## config.mk

```make
export PLATFORM = asap7
export DESIGN_NAME = cp0_regfile
export DESIGN_NICKNAME = d
export VERILOG_FILES = /design/src/rtl/cp0_regfile.sv
export SDC_FILE = /design/constraint.sdc
export NUM_CORES = 1
export LEC_CHECK = 0
export ABC_AREA = 1
export BUFFER_PORTS_ARGS = -buffer_cell BUFx2_ASAP7_75t_R
export CAP_MARGIN = 20
export CORE_MARGIN = 1.5
export CORE_UTILIZATION = 49
export CORNER = BC
export CTS_CLUSTER_SIZE = 24
export DETAILED_ROUTE_END_ITERATION = 6
export PLACE_DENSITY_LB_ADDON = 0.25
export SKIP_CTS_REPAIR_TIMING = 1
export SYNTH_ARGS = -nofsm -noshare
export SYNTH_HDL_FRONTEND = slang
export SYNTH_SLANG_ARGS = --single-unit
```

## constraint.sdc

```tcl
# times in ps, capacitances in fF
create_clock -name clk -period 284 [get_ports clk]
set_input_delay 42.6 -clock clk [delete_from_list [all_inputs] [get_ports clk]]
set_output_delay 42.6 -clock clk [all_outputs]
set_load 0.5 [all_outputs]
```

## src/rtl/cp0_regfile.sv

```systemverilog
// ---------------------------------------------------------------------------
// cp0_regfile
// Parametrised MIPS CP0 register file. It sits beside the MEM/WB stage and
// takes MTC0 writes plus exception/ERET commits from the commit stage. MFC0
// reads are combinational and show the values held before the clock edge.
//
// Ports
//   clk            clock; every register updates on its rising edge
//   rst            asynchronous, active-low reset
//   we_i           MTC0 write enable
//   waddr_i        MTC0 register number
//   raddr_i        MFC0 register number
//   data_i         MTC0 write data
//   data_o         MFC0 read data (combinational)
//   int_i          level-sensitive hardware interrupt lines
//   exc_valid_i    an exception commits this cycle
//   exc_code_i     ExcCode of the committing exception
//   exc_pc_i       PC of the faulting instruction
//   exc_bd_i       the faulting instruction is in a branch delay slot
//   exc_badvaddr_i faulting address, captured for AdEL/AdES
//   eret_i         an ERET commits this cycle
//   count_o, compare_o, status_o, cause_o, epc_o   register contents
//   int_o          interrupt request to the pipeline
//   timer_int_o    timer interrupt pending (Cause.TI)
// ---------------------------------------------------------------------------
module cp0_regfile #(
  parameter int          HW_INT_NUM   = 6,
  parameter int          COUNT_DIV    = 2,
  parameter logic [31:0] PRID_VALUE   = 32'h0000_4220,
  parameter logic [31:0] CONFIG_VALUE = 32'h0000_0000
) (
  input  logic                  clk,
  input  logic                  rst,
  input  logic                  we_i,
  input  logic [4:0]            waddr_i,
  input  logic [4:0]            raddr_i,
  input  logic [31:0]           data_i,
  output logic [31:0]           data_o,
  input  logic [HW_INT_NUM-1:0] int_i,
  input  logic                  exc_valid_i,
  input  logic [4:0]            exc_code_i,
  input  logic [31:0]           exc_pc_i,
  input  logic                  exc_bd_i,
  input  logic [31:0]           exc_badvaddr_i,
  input  logic                  eret_i,
  output logic [31:0]           count_o,
  output logic [31:0]           compare_o,
  output logic [31:0]           status_o,
  output logic [31:0]           cause_o,
  output logic [31:0]           epc_o,
  output logic                  int_o,
  output logic                  timer_int_o
);

  localparam logic [4:0] REG_BADVADDR = 5'd8;
  localparam logic [4:0] REG_COUNT    = 5'd9;
  localparam logic [4:0] REG_COMPARE  = 5'd11;
  localparam logic [4:0] REG_STATUS   = 5'd12;
  localparam logic [4:0] REG_CAUSE    = 5'd13;
  localparam logic [4:0] REG_EPC      = 5'd14;
  localparam logic [4:0] REG_PRID     = 5'd15;
  localparam logic [4:0] REG_CONFIG   = 5'd16;

  // Prescaler width; a divide-by-one still keeps a one-bit phase register
  // that simply sits at zero and wraps every cycle.
  localparam int          PW       = (COUNT_DIV > 1) ? $clog2(COUNT_DIV) : 1;
  localparam logic [PW-1:0] DIV_LAST = PW'(COUNT_DIV - 1);

  logic [31:0]           count_q;
  logic [31:0]           compare_q;
  logic [31:0]           epc_q;
  logic [31:0]           badvaddr_q;
  logic [PW-1:0]         presc_q;
  logic [7:0]            im_q;
  logic                  exl_q;
  logic                  ie_q;
  logic                  bd_q;
  logic                  ti_q;
  logic [1:0]            ip_sw_q;
  logic [4:0]            exc_code_q;
  logic [HW_INT_NUM-1:0] hw_q;

  logic        wr_count;
  logic        wr_compare;
  logic        wr_status;
  logic        wr_cause;
  logic        wr_epc;
  logic        presc_wrap;
  logic        count_inc;
  logic [31:0] count_plus;
  logic        timer_hit;
  logic [5:0]  hw_ip;
  logic [5:0]  ip_hi;
  logic [31:0] status_val;
  logic [31:0] cause_val;

  // MTC0 decode. An exception owns Status, Cause and EPC in its cycle and an
  // ERET owns Status, so a same-cycle MTC0 to those registers is dropped.
  // Count and Compare are never touched by commits and always accept writes.
  assign wr_count   = we_i && (waddr_i == REG_COUNT);
  assign wr_compare = we_i && (waddr_i == REG_COMPARE);
  assign wr_status  = we_i && (waddr_i == REG_STATUS) && !exc_valid_i && !eret_i;
  assign wr_cause   = we_i && (waddr_i == REG_CAUSE) && !exc_valid_i;
  assign wr_epc     = we_i && (waddr_i == REG_EPC) && !exc_valid_i;

  // A Count write overrides the increment that would otherwise happen on a
  // prescaler wrap, so the match detector must only see real increments.
  assign presc_wrap = (presc_q == DIV_LAST);
  assign count_inc  = presc_wrap && !wr_count;
  assign count_plus = count_q + 32'd1;
  assign timer_hit  = count_inc && (count_plus == compare_q) && (compare_q != 32'd0);

  // Pad the sampled lines out to the full six IP bits; the timer flag shares
  // the top line.
  always_comb begin
    hw_ip                 = '0;
    hw_ip[HW_INT_NUM-1:0] = hw_q;
  end

  assign ip_hi = hw_ip | {ti_q, 5'b0};

  assign status_val = {9'b0, 1'b1, 6'b0, im_q, 6'b0, exl_q, ie_q};
  assign cause_val  = {bd_q, ti_q, 14'b0, ip_hi, ip_sw_q, 1'b0, exc_code_q, 2'b0};

  always_ff @(posedge clk or negedge rst) begin
    if (!rst) begin
      count_q <= '0;
      presc_q <= '0;
    end else if (wr_count) begin
      count_q <= data_i;
      presc_q <= '0;
    end else begin
      if (count_inc) begin
        count_q <= count_plus;
      end
      presc_q <= presc_wrap ? '0 : presc_q + PW'(1);
    end
  end

  // TI is sticky; only a Compare write clears it, and that write wins over a
  // match landing on the same edge.
  always_ff @(posedge clk or negedge rst) begin
    if (!rst) begin
      compare_q <= '0;
      ti_q      <= 1'b0;
    end else if (wr_compare) begin
      compare_q <= data_i;
      ti_q      <= 1'b0;
    end else if (timer_hit) begin
      ti_q <= 1'b1;
    end
  end

  always_ff @(posedge clk or negedge rst) begin
    if (!rst) begin
      im_q  <= '0;
      exl_q <= 1'b0;
      ie_q  <= 1'b0;
    end else if (exc_valid_i) begin
      exl_q <= 1'b1;
    end else if (eret_i) begin
      exl_q <= 1'b0;
    end else if (wr_status) begin
      im_q  <= data_i[15:8];
      exl_q <= data_i[1];
      ie_q  <= data_i[0];
    end
  end

  // EPC and BD are only captured on the outermost exception; a nested one
  // (EXL already set) keeps the original return point.
  always_ff @(posedge clk or negedge rst) begin
    if (!rst) begin
      bd_q       <= 1'b0;
      exc_code_q <= '0;
      ip_sw_q    <= '0;
      epc_q      <= '0;
      badvaddr_q <= '0;
    end else if (exc_valid_i) begin
      exc_code_q <= exc_code_i;
      if (!exl_q) begin
        bd_q  <= exc_bd_i;
        epc_q <= exc_bd_i ? (exc_pc_i - 32'd4) : exc_pc_i;
      end
      if ((exc_code_i == 5'd4) || (exc_code_i == 5'd5)) begin
        badvaddr_q <= exc_badvaddr_i;
      end
    end else begin
      if (wr_cause) begin
        ip_sw_q <= data_i[9:8];
      end
      if (wr_epc) begin
        epc_q <= data_i;
      end
    end
  end

  always_ff @(posedge clk or negedge rst) begin
    if (!rst) begin
      hw_q <= '0;
    end else begin
      hw_q <= int_i;
    end
  end

  always_comb begin
    data_o = 32'd0;
    case (raddr_i)
      REG_BADVADDR: data_o = badvaddr_q;
      REG_COUNT:    data_o = count_q;
      REG_COMPARE:  data_o = compare_q;
      REG_STATUS:   data_o = status_val;
      REG_CAUSE:    data_o = cause_val;
      REG_EPC:      data_o = epc_q;
      REG_PRID:     data_o = PRID_VALUE;
      REG_CONFIG:   data_o = CONFIG_VALUE;
      default:      data_o = 32'd0;
    endcase
  end

  assign count_o     = count_q;
  assign compare_o   = compare_q;
  assign status_o    = status_val;
  assign cause_o     = cause_val;
  assign epc_o       = epc_q;
  assign timer_int_o = ti_q;
  assign int_o       = ie_q && !exl_q && (|(cause_val[15:8] & im_q));

endmodule

```

# After elaboration in Yosys (flattened, before gate mapping)
# Index checks and enable logic that the tools add are counted.
op_classes:
  addsub: 3
  eq_ne: 16
  n_mux: 14
  n_bitwise: 5
  n_reduce_logical: 30
ops:
  columns: ["op", "count"]
  rows:
  - ["one-hot mux 32 bit (7 select lines)", 1]
  - ["2-to-1 mux 32 bit", 6]
  - ["== test 5 x 4 -> 1 bit, second input constant", 12]
  - ["adder 32 x 1 -> 32 bit, second input constant", 1]
  - ["== test 32 bit", 1]
  - ["nonzero test 32 bit", 1]
  - ["subtractor 32 x 3 -> 32 bit, second input constant", 1]
  - ["logical AND 1 bit", 14]
  - ["== test 5 x 3 -> 1 bit, second input constant", 2]
  - ["AND 8 bit", 1]
  - ["AND reduction 2 bit", 4]
  - ["OR reduction 8 bit", 1]
  - ["2-to-1 mux 1 bit", 7]
  - ["bitwise OR 6 bit", 1]
  - ["nonzero test 2 bit", 3]
  - ["zero test 1 bit", 4]
  - ["inverter 1 bit", 3]
  - ["AND reduction 3 bit", 1]
  - ["nonzero test 3 bit", 1]
  - ["!= test 2 bit, second input constant", 1]
  - ["adder 1 bit, second input constant", 1]
  - ["logical OR 1 bit", 1]
totals:
  reg_bits: 154

# Longest topological paths before layout
# Gate-level depths: netlist (run 1).
depth:
  word_depth: 8
  depth_mapped: 14
  depth_no_buf: 13

# Worst setup path after synthesis (run 1)
# Ideal clock, no wire load.
synth_timing:
  path_kind: "reg2reg"
  from: "register count_q[0] (netlist: count_o[0])"
  to: "register ti_q (netlist: timer_int_o)"
  t_arrival_ps: 252.8
  slack_ps: 16.0
  path_stages_with_launch: 12
  n_path_buf: 0
  period_less_slack_ps: 268.0
  path_cell_list: "DFFASRHQNx1 > NOR2x2 > NAND2x2 > NOR2x1 > NAND2x2 > NOR2x1 > XOR2x2 > XOR2x2 > NAND3x1 > NOR3x1 > NAND2x1 > AOI21x1"
synth_between:
  elab_chain_len: 5
synth_rtl:
  columns: ["element", "line_no", "rtl"]
  rows:
  - ["from (decl)", "69", "logic [31:0] count_q;"]
  - ["from (signal assigned)", "130", "count_q <= data_i;"]
  - ["from (signal assigned)", "134", "count_q <= count_plus;"]
  - ["adder 32 x 1 -> 32 bit", "110", "assign count_plus = count_q + 32'd1;"]
  - ["== test 32 bit", "111", "assign timer_hit = count_inc && (count_plus == compare_q) && (compare_q != 32'd0);"]
  - ["logical AND 1 bit (2 in series)", "111", null]
  - ["nonzero test 2 bit (no line)", null, null]
  - ["to (signal assigned)", "145", "ti_q <= 1'b0;"]
  - ["to (signal assigned)", "148", "ti_q <= 1'b0;"]
  - ["to (signal assigned)", "150", "ti_q <= 1'b1;"]
  - ["to (decl)", "78", "logic ti_q;"]
# Every way passes these cells.
# A chain may end at the register's enable or synchronous reset.

# Worst setup path after layout (run 1)
layout_timing:
  from: "register count_q[12] (netlist: count_o[12])"
  to: "output port data_o[12]"
layout_between:
  elab_chain_len: 1
layout_rtl:
  columns: ["element", "line_no", "rtl"]
  rows:
  - ["one-hot mux 32 bit (7 select lines)", "208", "case (raddr_i)"]
  - ["to (decl)", "38", "output logic [31:0] data_o,"]
# Every way passes these cells.

==> results by group, run 1 <==
Route
  • M3 wire len: 2535 µm
  • DR pass1 iterations: 4
  • DR vias/cell: ~7.4
  • DRC: 0
  • Antenna viol nets, final: 0
  • Via count: about 15,000
  • Final Routed Wirelength: 5399 µm
  • Starting DRT DRC Count: roughly 400
  • DR WL/cell: 2.700 µm
  • Wl on M2: about 1700 µm
  • M4 wire length: 864 µm

Critical path
  • CP arrival: 236 ps
  • Crit path max-delay family: compound AO/OA/AOI/OAI gates
  • Worst Path Required: between 200 and 250 ps
  • Critical Path Sink Type: output port
  • CP max FO: 4
  • CP bufs+invs: 2
  • Crit-path slowest cell: DFFASRHQNx1
  • Kind of critical path: reg2out
  • R2R Path End: timer_int_o
  • CP peak stage delay: approximately 50 ps
  • Startpoint types: register
  • RR Startpoint: count_o[8]
  • Setup slack, reg-to-reg: 11 ps
  • Sequence of cells on the critical path: INVx1, AND3x1, AO21x1, AO221x1, AO221x1, BUFx2
  • CP dominant cell by count: AO221x1
  • Worst Reg-to-Reg Cells: 14

Clock tree
  • Max Buffers Root-to-Sink: 2
  • H-tree depth: 4
  • Worst-skew pair later-pin latency: ~65 ps
  • CTS tree: built
  • Clock Sinks: 154
  • CTS buffer count: 17
  • Reg clk slew, reported paths: around 15 ps
  • Clock root buffer: BUFx4

Synth
  • Avg Cell Area, Syn: 0.1247 µm²
  • Post-Syn Area: 165.0 µm²
  • Number of library cell types mapped by synthesis: 36
  • Most common flop cell mapped by yosys: DFFASRHQNx1
  • Synthesis Warnings: 1
  • Asr flop ratio synth: 100.0%
  • Sequential fraction of the synthesis area: 35.38%
  • Syn Inst Count: 1,323
  • Synth Register Bits: 154

Job
  • Count of maximum capacitance violations: 0

Finish
  • Share of post-route cells with drive strength above 1: between 30% and 40%
  • Final net count: 1,976
  • Non-filler instance count after layout: 2,000
  • Core Util, Final: 62.65%
  • Synth-to-layout area growth: 25.72%
  • Antenna Cells: 0

Floorplan
  • IO Pins: ~320
  • Die Ht: 21.35 µm
  • Core ar.: 331.2 µm²
  • DIE AREA: 455.9 µm²
  • Initial Util: 49.83%
  • Std cell rows: 67
  • Die Wd: 21.35 µm

GRT
  • GRT Resource Usage Total: 13.65%
  • Largest net degree at the start of global routing: roughly 50
  • Congestion Overflow GR: 0
  • First-pass GRT wire length: 7595 µm
  • Vias in the first global route: 12,610

Placement
  • PortBufs: 277
  • Post-DP HPWL: 4323 µm
  • Pre-CTS setup slack: 6.634 ps
  • Placed Cells: about 1,900
  • Final GP Congestion: 0.6228

STA
  • Final worst setup slack: 4.906 ps
  • FMAX: 3.583 GHz
  • Slew Viols, Final: 0
  • Setup violations, final: 0
  • Slew margin rel.: 56.67%
  • Slew @ Worst Pin: 138.7 ps
  • Final Skew: roughly 4.3 ps
  • Final hold viol count: 0
  • Final worst path period share: 98.27%
  • WHS: 3.300 ps
  • Min Tclk post-route: 279.1 ps

Min path
  • Worst hold path startpoint: exc_pc_i[22]
  • Hold Path End: epc_o[22]
  • Min-delay worst type: in2reg
  • Hold path depth: 4

Power and ir drop
  • Worst vdd ir: around 6.1 mV
  • PwrDens: between 15,000 and 20,000 nW/µm²
  • Pleak: between 100 and 150 nW

Status
  • Status: complete, no violations
[metrics by stage]
step / total power [mW] / setup TNS [ps] / area (µm²)
2_1_floorplan: 2.190 / 0 / 173.4
3_3_place_gp: 2.604 / 0 / 193.9
3_5_place_dp: 2.617 / 0 / 193.9
4_1_cts: 3.379 / -12.25 / 199.1
5_1_grt: 3.528 / -1.466 / 207.5
6_report: 3.433 / 0 / 207.5
[per-layer routing]
layer / global-route usage (%) / vias up / part of all wire, %
M1: - / 5219 / -
M2: 30.09 / 7832 / 31
M3: 26.19 / 1450 / 47
M4: 5.527 / 284 / 16
M5: 5.359 / 0 / 5.6
M6: 0 / 0 / 0
M7: 0 / - / 0
[sequential cells by signal, summed over array words and instances, names as in the netlist]
signal	cells
exc_code_q	5
count_o	32
compare_o	32
epc_o	32
badvaddr_q	32
ie_q	1
ip_sw_q	2
bd_q	1
im_q	8
presc_q	1
timer_int_o	1
exl_q	1
hw_ip	6
[power breakdown]
group	internal (mW)	leakage [nW]	switching (mW)
clock network	0.391	4.48	0.377
registers	0.966	18.0	0.225
logic	0.706	86.0	0.768
total	2.06	108	1.37
[kinds of logic (layout without fill, tap and decap cells)]
kind of cell | count (synthesis) | in the layout | synth area share [%]
AO/OA/AOI/OAI | 347 | 347 | 23.86
XOR/XNOR | 32 | 32 | 3.119
buffers and inverters | 319 | 671 | 10.43
flip-flops | 154 | 154 | 35.38
other | 2 | 193 | 0.05301
AND/OR/NAND/NOR | 469 | 469 | 27.16
[area by class of cell]
cell class	instances	area (µm²)
clock inverters	14	1.545
well taps	134	3.907
flip-flops and latches	154	58.38
repair buffers	430	32.83
fillers	1855	123.7
tie cells	193	8.442
clock buffers	18	3.601
multi-input cells	848	89.55
inverters	209	9.200
[synth_stat cells, types with 28 or more instances]
cell / number / area (µm²)
INVx1: 208 / 9.098
AND2x2: 46 / 4.024
DFFASRHQNx1: 154 / 58.38
AOI21x1: 30 / 3.499
OA21x2: 56 / 5.715
NOR2x1: 159 / 13.91
BUFx2: 107 / 7.800
NAND2x1: 142 / 12.42
OAI21x1: 46 / 5.365
AO221x1: 63 / 9.185
AO21x1: 94 / 8.223
XOR2x2: 28 / 4.491
AND3x1: 46 / 4.024
[cells in the final DEF, fill, tap and decap left out, types with 16 or more instances in the layout]
| cell type | n |
|---|---|
| BUFx2 | 376 |
| INVx1 | 207 |
| NOR2x1 | 158 |
| TIEHIx1 | 155 |
| DFFASRHQNx1 | 154 |
| NAND2x1 | 142 |
| AO21x1 | 94 |
| AO221x1 | 63 |
| OA21x2 | 56 |
| AND3x1 | 46 |
| OAI21x1 | 46 |
| AND2x2 | 46 |
| BUFx3 | 42 |
| TIELOx1 | 38 |
| AOI21x1 | 30 |
| XOR2x2 | 28 |
| AO32x1 | 26 |
| NAND3x1 | 25 |
| AO22x1 | 16 |
| BUFx10 | 16 |
[how the worst max path moves through the flow]
stage	start	to	slack (ps)	cells after the start
2_1_floorplan	count_o[0]	timer_int_o	16	11
3_3_place_gp	count_o[1]	timer_int_o	12	11
3_5_place_dp	count_o[1]	timer_int_o	7	13
4_1_cts	count_o[8]	data_o[8]	-12	7
5_1_grt	count_o[8]	data_o[8]	-1	7
6_report	count_o[12]	data_o[12]	5	6
[tightest hold or removal path, cell delays in order]
cell	delay, ps
BUFx2	13
NAND2x1	7
AOI21x1	10
OAI22x1	7
Note: power is estimated with default switching activity, not from simulation.
==> inputs of run 2 (changes only) <==
==> constraint.sdc (replaced) <==
# times in ps, capacitances in fF
create_clock -name clk -period 305 [get_ports clk]
set_input_delay 45.75 -clock clk [delete_from_list [all_inputs] [get_ports clk]]
set_output_delay 45.75 -clock clk [all_outputs]
set_load 0.5 [all_outputs]
==> run 2 against run 1 <==
Register-to-register slack gained 12 ps. Clock-buffer cell count did not move. Sequential share of layout area grew 0.40 points. Critical path depth unchanged. Final area fell by 1.4%. Clock power decreased by 7.6%. Utilization decreased by 0.88 points. Non-clock buffer count fell by 32. Worst hold slack got worse by 1.6 ps. Sequential cell count unchanged. Global-route usage increased by 0.074 points. Largest cell class unchanged.
==> results by group, run 2 (synthesized netlist as in run 1, its figures left out) <==
Finish
  • Fill count: 1,903
  • Share of post-route cells with drive strength above 1: 32.17%
  • Post-route design area: 204.6 µm²
  • Synth-to-layout area growth: 23.96%
  • Final net count: 1,944
  • Multi-input gate area: 89.36 µm²
  • Register area: 58.38 µm²
  • Most frequent cells in the layout: BUFx2, INVx1, NOR2x1, TIEHIx1, DFFASRHQNx1
  • Most common cell after layout, fill and taps aside: BUFx2
  • Antenna Cells: 0

STA
  • Slew margin rel.: between 40% and 50%
  • Slew @ Worst Pin: 162.6 ps
  • Final worst setup slack: 16.09 ps
  • Final setup TNS: 0 ps
  • Setup violations, final: 0
  • Slew Viols, Final: 0
  • Min Tclk post-route: approximately 290 ps
  • FMAX: 3.461 GHz
  • Final hold viol count: 0
  • Final worst path period share: 94.72%
  • RSZ-0062 raised after global routing: false
  • Final Skew: around 4.5 ps

Route
  • Via count: 14,600
  • M4 wire length: 855 µm
  • Starting DRT DRC Count: 485
  • Antenna viol nets, final: 0
  • Wl on M2: 1686 µm
  • M3 wire len: 2530 µm
  • DRC: 0
  • DR WL/cell: 2.715 µm
  • Final Routed Wirelength: 5343 µm
  • DR vias/cell: 7.418
  • DR pass1 iterations: 6

Critical path
  • Worst Path Required: 259 ps
  • CP max FO: 6
  • Crit-path slowest cell: DFFASRHQNx1
  • RR Startpoint: count_o[1]
  • CP bufs+invs: 2
  • Startpoint types: register
  • Worst Setup SP: count_o[8]
  • Kind of critical path: reg2out
  • Worst Reg-to-Reg Cells: 11
  • Critical Path Sink Type: output port
  • CP peak stage delay: 59 ps
  • CP arrival: about 240 ps
  • Sequence of cells on the critical path: INVx2, AND3x1, AO21x1, AO221x1, AO221x1, BUFx2
  • Crit path max-delay family: compound AO/OA/AOI/OAI gates
  • CP dominant cell by count: AO221x1
  • Crit path depth: 6

Clock tree
  • Clock Sinks: 154
  • CTS tree: built
  • Clock root buffer: BUFx4
  • H-tree depth: 4
  • Max Buffers Root-to-Sink: 2
  • Reg clk slew, reported paths: 15 ps
  • CTS buffer count: 17
  • Worst-skew pair later-pin latency: between 60 and 70 ps

GRT
  • First-pass GRT wire length: 7687 µm
  • Congestion Overflow GR: 0
  • GRT Resource Usage Total: 13.72%
  • Largest net degree at the start of global routing: 55
  • Vias in the first global route: roughly 13,000

Floorplan
  • Core ar.: ~330 µm²
  • Initial Util: 49.83%
  • Die Wd: about 21 µm
  • DIE AREA: 455.9 µm²
  • IO Pins: 317
  • Die Ht: 21.35 µm
  • Std cell rows: 67

Job
  • Count of maximum capacitance violations: 0

Min path
  • Min-delay worst type: in2reg
  • Worst hold path startpoint: int_i[0]
  • Hold path depth: 3

Power and ir drop
  • Pleak: about 100 nW
  • PwrDens: 15,440 nW/µm²
  • Worst vdd ir: 5.035 mV

Placement
  • Dpl cell area: 193.0 µm²
  • Final GP Congestion: 0.6159
  • Pre-CTS setup slack: roughly 28 ps
  • Post-DP HPWL: 4336 µm
  • PortBufs: 277

Status
  • Status: complete, no violations
-- run 2: cell count changes in the layout (fill, tap and decap cells not counted), sizes merged --
cell and delta:
BUF -32, INV -2, CKINVDC +2
-- run 2: cell type report --
type,instances,share of cell area [%]
clock buffer,18,1.732
clock inverter,14,0.9765
inverter,209,4.483
multi-input combinational,848,43.69
sequential,154,28.54
tap,134,1.910
tie,193,4.127
timing repair buffer,398,14.55
-- run 2: path summary, 6_finish.rpt --
| path | endpoint | slack, ps |
|---|---|---|
| worst max-delay path | data_o[8] | 16 |
| worst min-delay path | hw_ip[0] | 2 |
| worst max register to register | timer_int_o | 22 |
| worst min register to register | epc_o[23] | 40 |
| max in group asynchronous | timer_int_o | 201 |
| min in group asynchronous | badvaddr_q[21] | 5 |
-- run 2: metal layers --
layer / up-vias / GRT usage (%)
M5: 2 / 4.928
M7: - / 0
M4: 275 / 5.112
M1: 5154 / -
M2: 7793 / 30.71
M3: 1375 / 26.63
M6: 0 / 0
-- run 2: power by group --
| part | internal (mW) | switching [mW] | total (mW) |
|---|---|---|---|
| combinational | 0.634 | 0.693 | 1.33 |
| clock | 0.358 | 0.351 | 0.709 |
| sequential | 0.899 | 0.223 | 1.12 |
-- run 2: through the flow --
stage / hold WS [ps] / power (mW) / utilization, % / cells
2_1_floorplan: 28.85 / 2.039 / - / 1514
3_3_place_gp: 39.00 / 2.415 / 58.27 / 1853
3_5_place_dp: 38.84 / 2.427 / 58.27 / 1853
4_1_cts: -24.74 / 3.128 / 59.94 / 1885
5_1_grt: 0.1592 / 3.251 / 61.77 / 1968
6_report: 1.750 / 3.158 / 61.77 / 1968
-- run 2: worst min-delay path, cell delays in order --
cell   delay, ps
BUFx2         11
BUFx2         12
BUFx2         12
==> inputs of run 3 (changes only) <==
--- a/config.mk
+++ b/config.mk
@@ -8,12 +8,11 @@
 export ABC_AREA = 1
 export BUFFER_PORTS_ARGS = -buffer_cell BUFx2_ASAP7_75t_R
 export CAP_MARGIN = 20
-export CORE_MARGIN = 1.5
 export CORE_UTILIZATION = 49
 export CORNER = BC
 export CTS_CLUSTER_SIZE = 24
 export DETAILED_ROUTE_END_ITERATION = 6
-export PLACE_DENSITY_LB_ADDON = 0.25
+export PLACE_DENSITY_LB_ADDON = 0.15
 export SKIP_CTS_REPAIR_TIMING = 1
 export SYNTH_ARGS = -nofsm -noshare
 export SYNTH_HDL_FRONTEND = slang
==> run 3 against run 2 <==
Via count fell by 0.66%. Critical path type unchanged. Sequential cell count did not move. Power fell by 0.90%. Combinational power barely moved. Die area fell by 9.1%.
==> results by group, run 3 (synthesized netlist as in run 1, its figures left out) <==
GRT
  • Vias in the first global route: 12,670
  • First-pass GRT wire length: 7353 µm
  • GRT Resource Usage Total: between 10% and 20%
  • Largest net degree at the start of global routing: 52
  • Congestion Overflow GR: 0

Floorplan
  • Core ar.: 331.2 µm²
  • Die Ht: just over 20 µm
  • IO Pins: around 320
  • DIE AREA: 414.2 µm²
  • Std cell rows: 67
  • Initial Util: 49.83%
  • Die Wd: 20.35 µm

Min path
  • Hold path depth: 2
  • Hold Path End: compare_o[7]
  • Worst hold path startpoint: data_i[7]
  • Min-delay worst type: in2reg

STA
  • Final Skew: 5.124 ps
  • RSZ-0062 raised after global routing: false
  • Final hold viol count: 0
  • Slew Viols, Final: 0
  • Min Tclk post-route: 289.6 ps
  • Slew margin rel.: roughly 62%
  • Final worst path period share: 94.94%
  • FMAX: 3.453 GHz
  • Slew @ Worst Pin: 122.6 ps
  • Setup violations, final: 0
  • Final setup TNS: 0 ps

Power and ir drop
  • PwrDens: 15,350 nW/µm²
  • Switching pwr: between 1 and 1.5 mW
  • Clk network pwr share: 22.0%
  • Worst vdd ir: 4.993 mV
  • Comb pwr share: 42.1%
  • Seq pwr share: 35.9%
  • Pleak: 104.8 nW
  • Internal Power: about 1.9 mW
  • Switching share of power: 39.37%

Clock tree
  • Worst-skew pair later-pin latency: 65 ps
  • H-tree depth: 4
  • Reg clk slew, reported paths: 13 ps
  • Max Buffers Root-to-Sink: 2
  • Clock root buffer: BUFx4
  • CTS tree: built
  • CTS buffer count: 17
  • Clock Sinks: ~150

Route
  • Via count: 14,500
  • DRC: 0
  • DR vias/cell: ~7.4
  • Starting DRT DRC Count: 383
  • Final Routed Wirelength: 5108 µm
  • DR pass1 iterations: 4
  • DR WL/cell: 2.596 µm
  • Antenna viol nets, final: 0

Critical path
  • CP peak stage delay: 60 ps
  • Critical Path Sink Type: output port
  • Worst Reg-to-Reg Cells: 13
  • Setup slack, reg-to-reg: 24 ps
  • Sequence of cells on the critical path: INVx2, AND3x1, AO21x1, AO221x1, AO221x1, BUFx2
  • CP arrival: around 240 ps
  • R2R Path End: timer_int_o
  • CP dominant cell by count: AO221x1
  • Kind of critical path: reg2out
  • Worst Path Required: 259 ps
  • CP max FO: 6
  • RR Startpoint: count_o[8]
  • Crit-path slowest cell: DFFASRHQNx1
  • Startpoint types: register

Finish
  • Share of post-route cells with drive strength above 1: between 30% and 40%
  • Multi-input gate area: approximately 89 µm²
  • Post-route design area: just over 200 µm²
  • Fill count: 1,872
  • Most common cell after layout, fill and taps aside: BUFx2
  • Register area: 58.38 µm²
  • Synth-to-layout area growth: 23.59%
  • Most frequent cells in the layout: BUFx2, INVx1, NOR2x1, TIEHIx1, DFFASRHQNx1
  • Final net count: 1,944
  • Antenna Cells: 0

Job
  • Count of maximum capacitance violations: 0

Placement
  • Final GP Congestion: slightly above 0.6
  • Post-DP HPWL: 4151 µm
  • PortBufs: approximately 280
  • Dpl cell area: 193.0 µm²

Status
  • Status: complete, no violations
[run 3: how the worst max path moves through the flow]
stage	endpoint	from	depth (start not counted)	slack, ps
after floorplan	timer_int_o	count_o[0]	11	37
after global placement	timer_int_o	count_o[1]	11	34
after detailed placement	timer_int_o	count_o[1]	11	31
after CTS	data_o[8]	count_o[8]	6	9
after global routing	data_o[8]	count_o[8]	6	10
final	data_o[8]	count_o[8]	6	15
[run 3: power by group through the flow]
stage	Clock (mW)	Combinational [mW]	Sequential (mW)
2_1_floorplan	0	0.954	1.09
3_3_place_gp	0	1.28	1.13
3_5_place_dp	0	1.28	1.13
4_1_cts	0.693	1.29	1.12
5_1_grt	0.715	1.37	1.13
6_report	0.690	1.32	1.12
[run 3: per-layer routing]
metal | routed length, µm | global-route usage [%]
M6 | 0 | 0
M5 | 238 | 4.602
M4 | 774 | 5.140
M2 | 1703 | 34.22
M3 | 2391 | 28.31
M7 | 0 | 0
[run 3: through the flow]
step / std cells / util [%] / hold WS, ps / power [mW] / worst slack [ps]
CTS: 1883 / 59.71 / -27.59 / 3.100 / 8.954
finish: 1968 / 61.59 / 2.603 / 3.130 / 15.42
floorplan: 1514 / - / 28.85 / 2.039 / 37.03
global route: 1968 / 61.59 / 0.06426 / 3.223 / 9.736
detailed placement: 1851 / 58.28 / 38.60 / 2.417 / 30.82
global placement: 1851 / 58.28 / 37.97 / 2.409 / 33.50
[run 3: worst max-delay path, delay by kind of cell (launching register included)]
| family | cells | cell delay, ps |
|---|---|---|
| AOI/OAI and AO/OA | 3 | 67 |
| buffers and inverters | 2 | 34 |
| DFF | 1 | 60 |
| and+or+nand+nor | 1 | 17 |
[run 3: area by class of cell]
cell class	count	share of cell area [%]
tie cells	193	4.139
flip-flops and latches	154	28.62
clock buffers	21	1.894
inverters	209	4.497
well taps	134	1.916
multi-input cells	848	43.82
repair buffers	398	14.69
clock inverters	11	0.4218
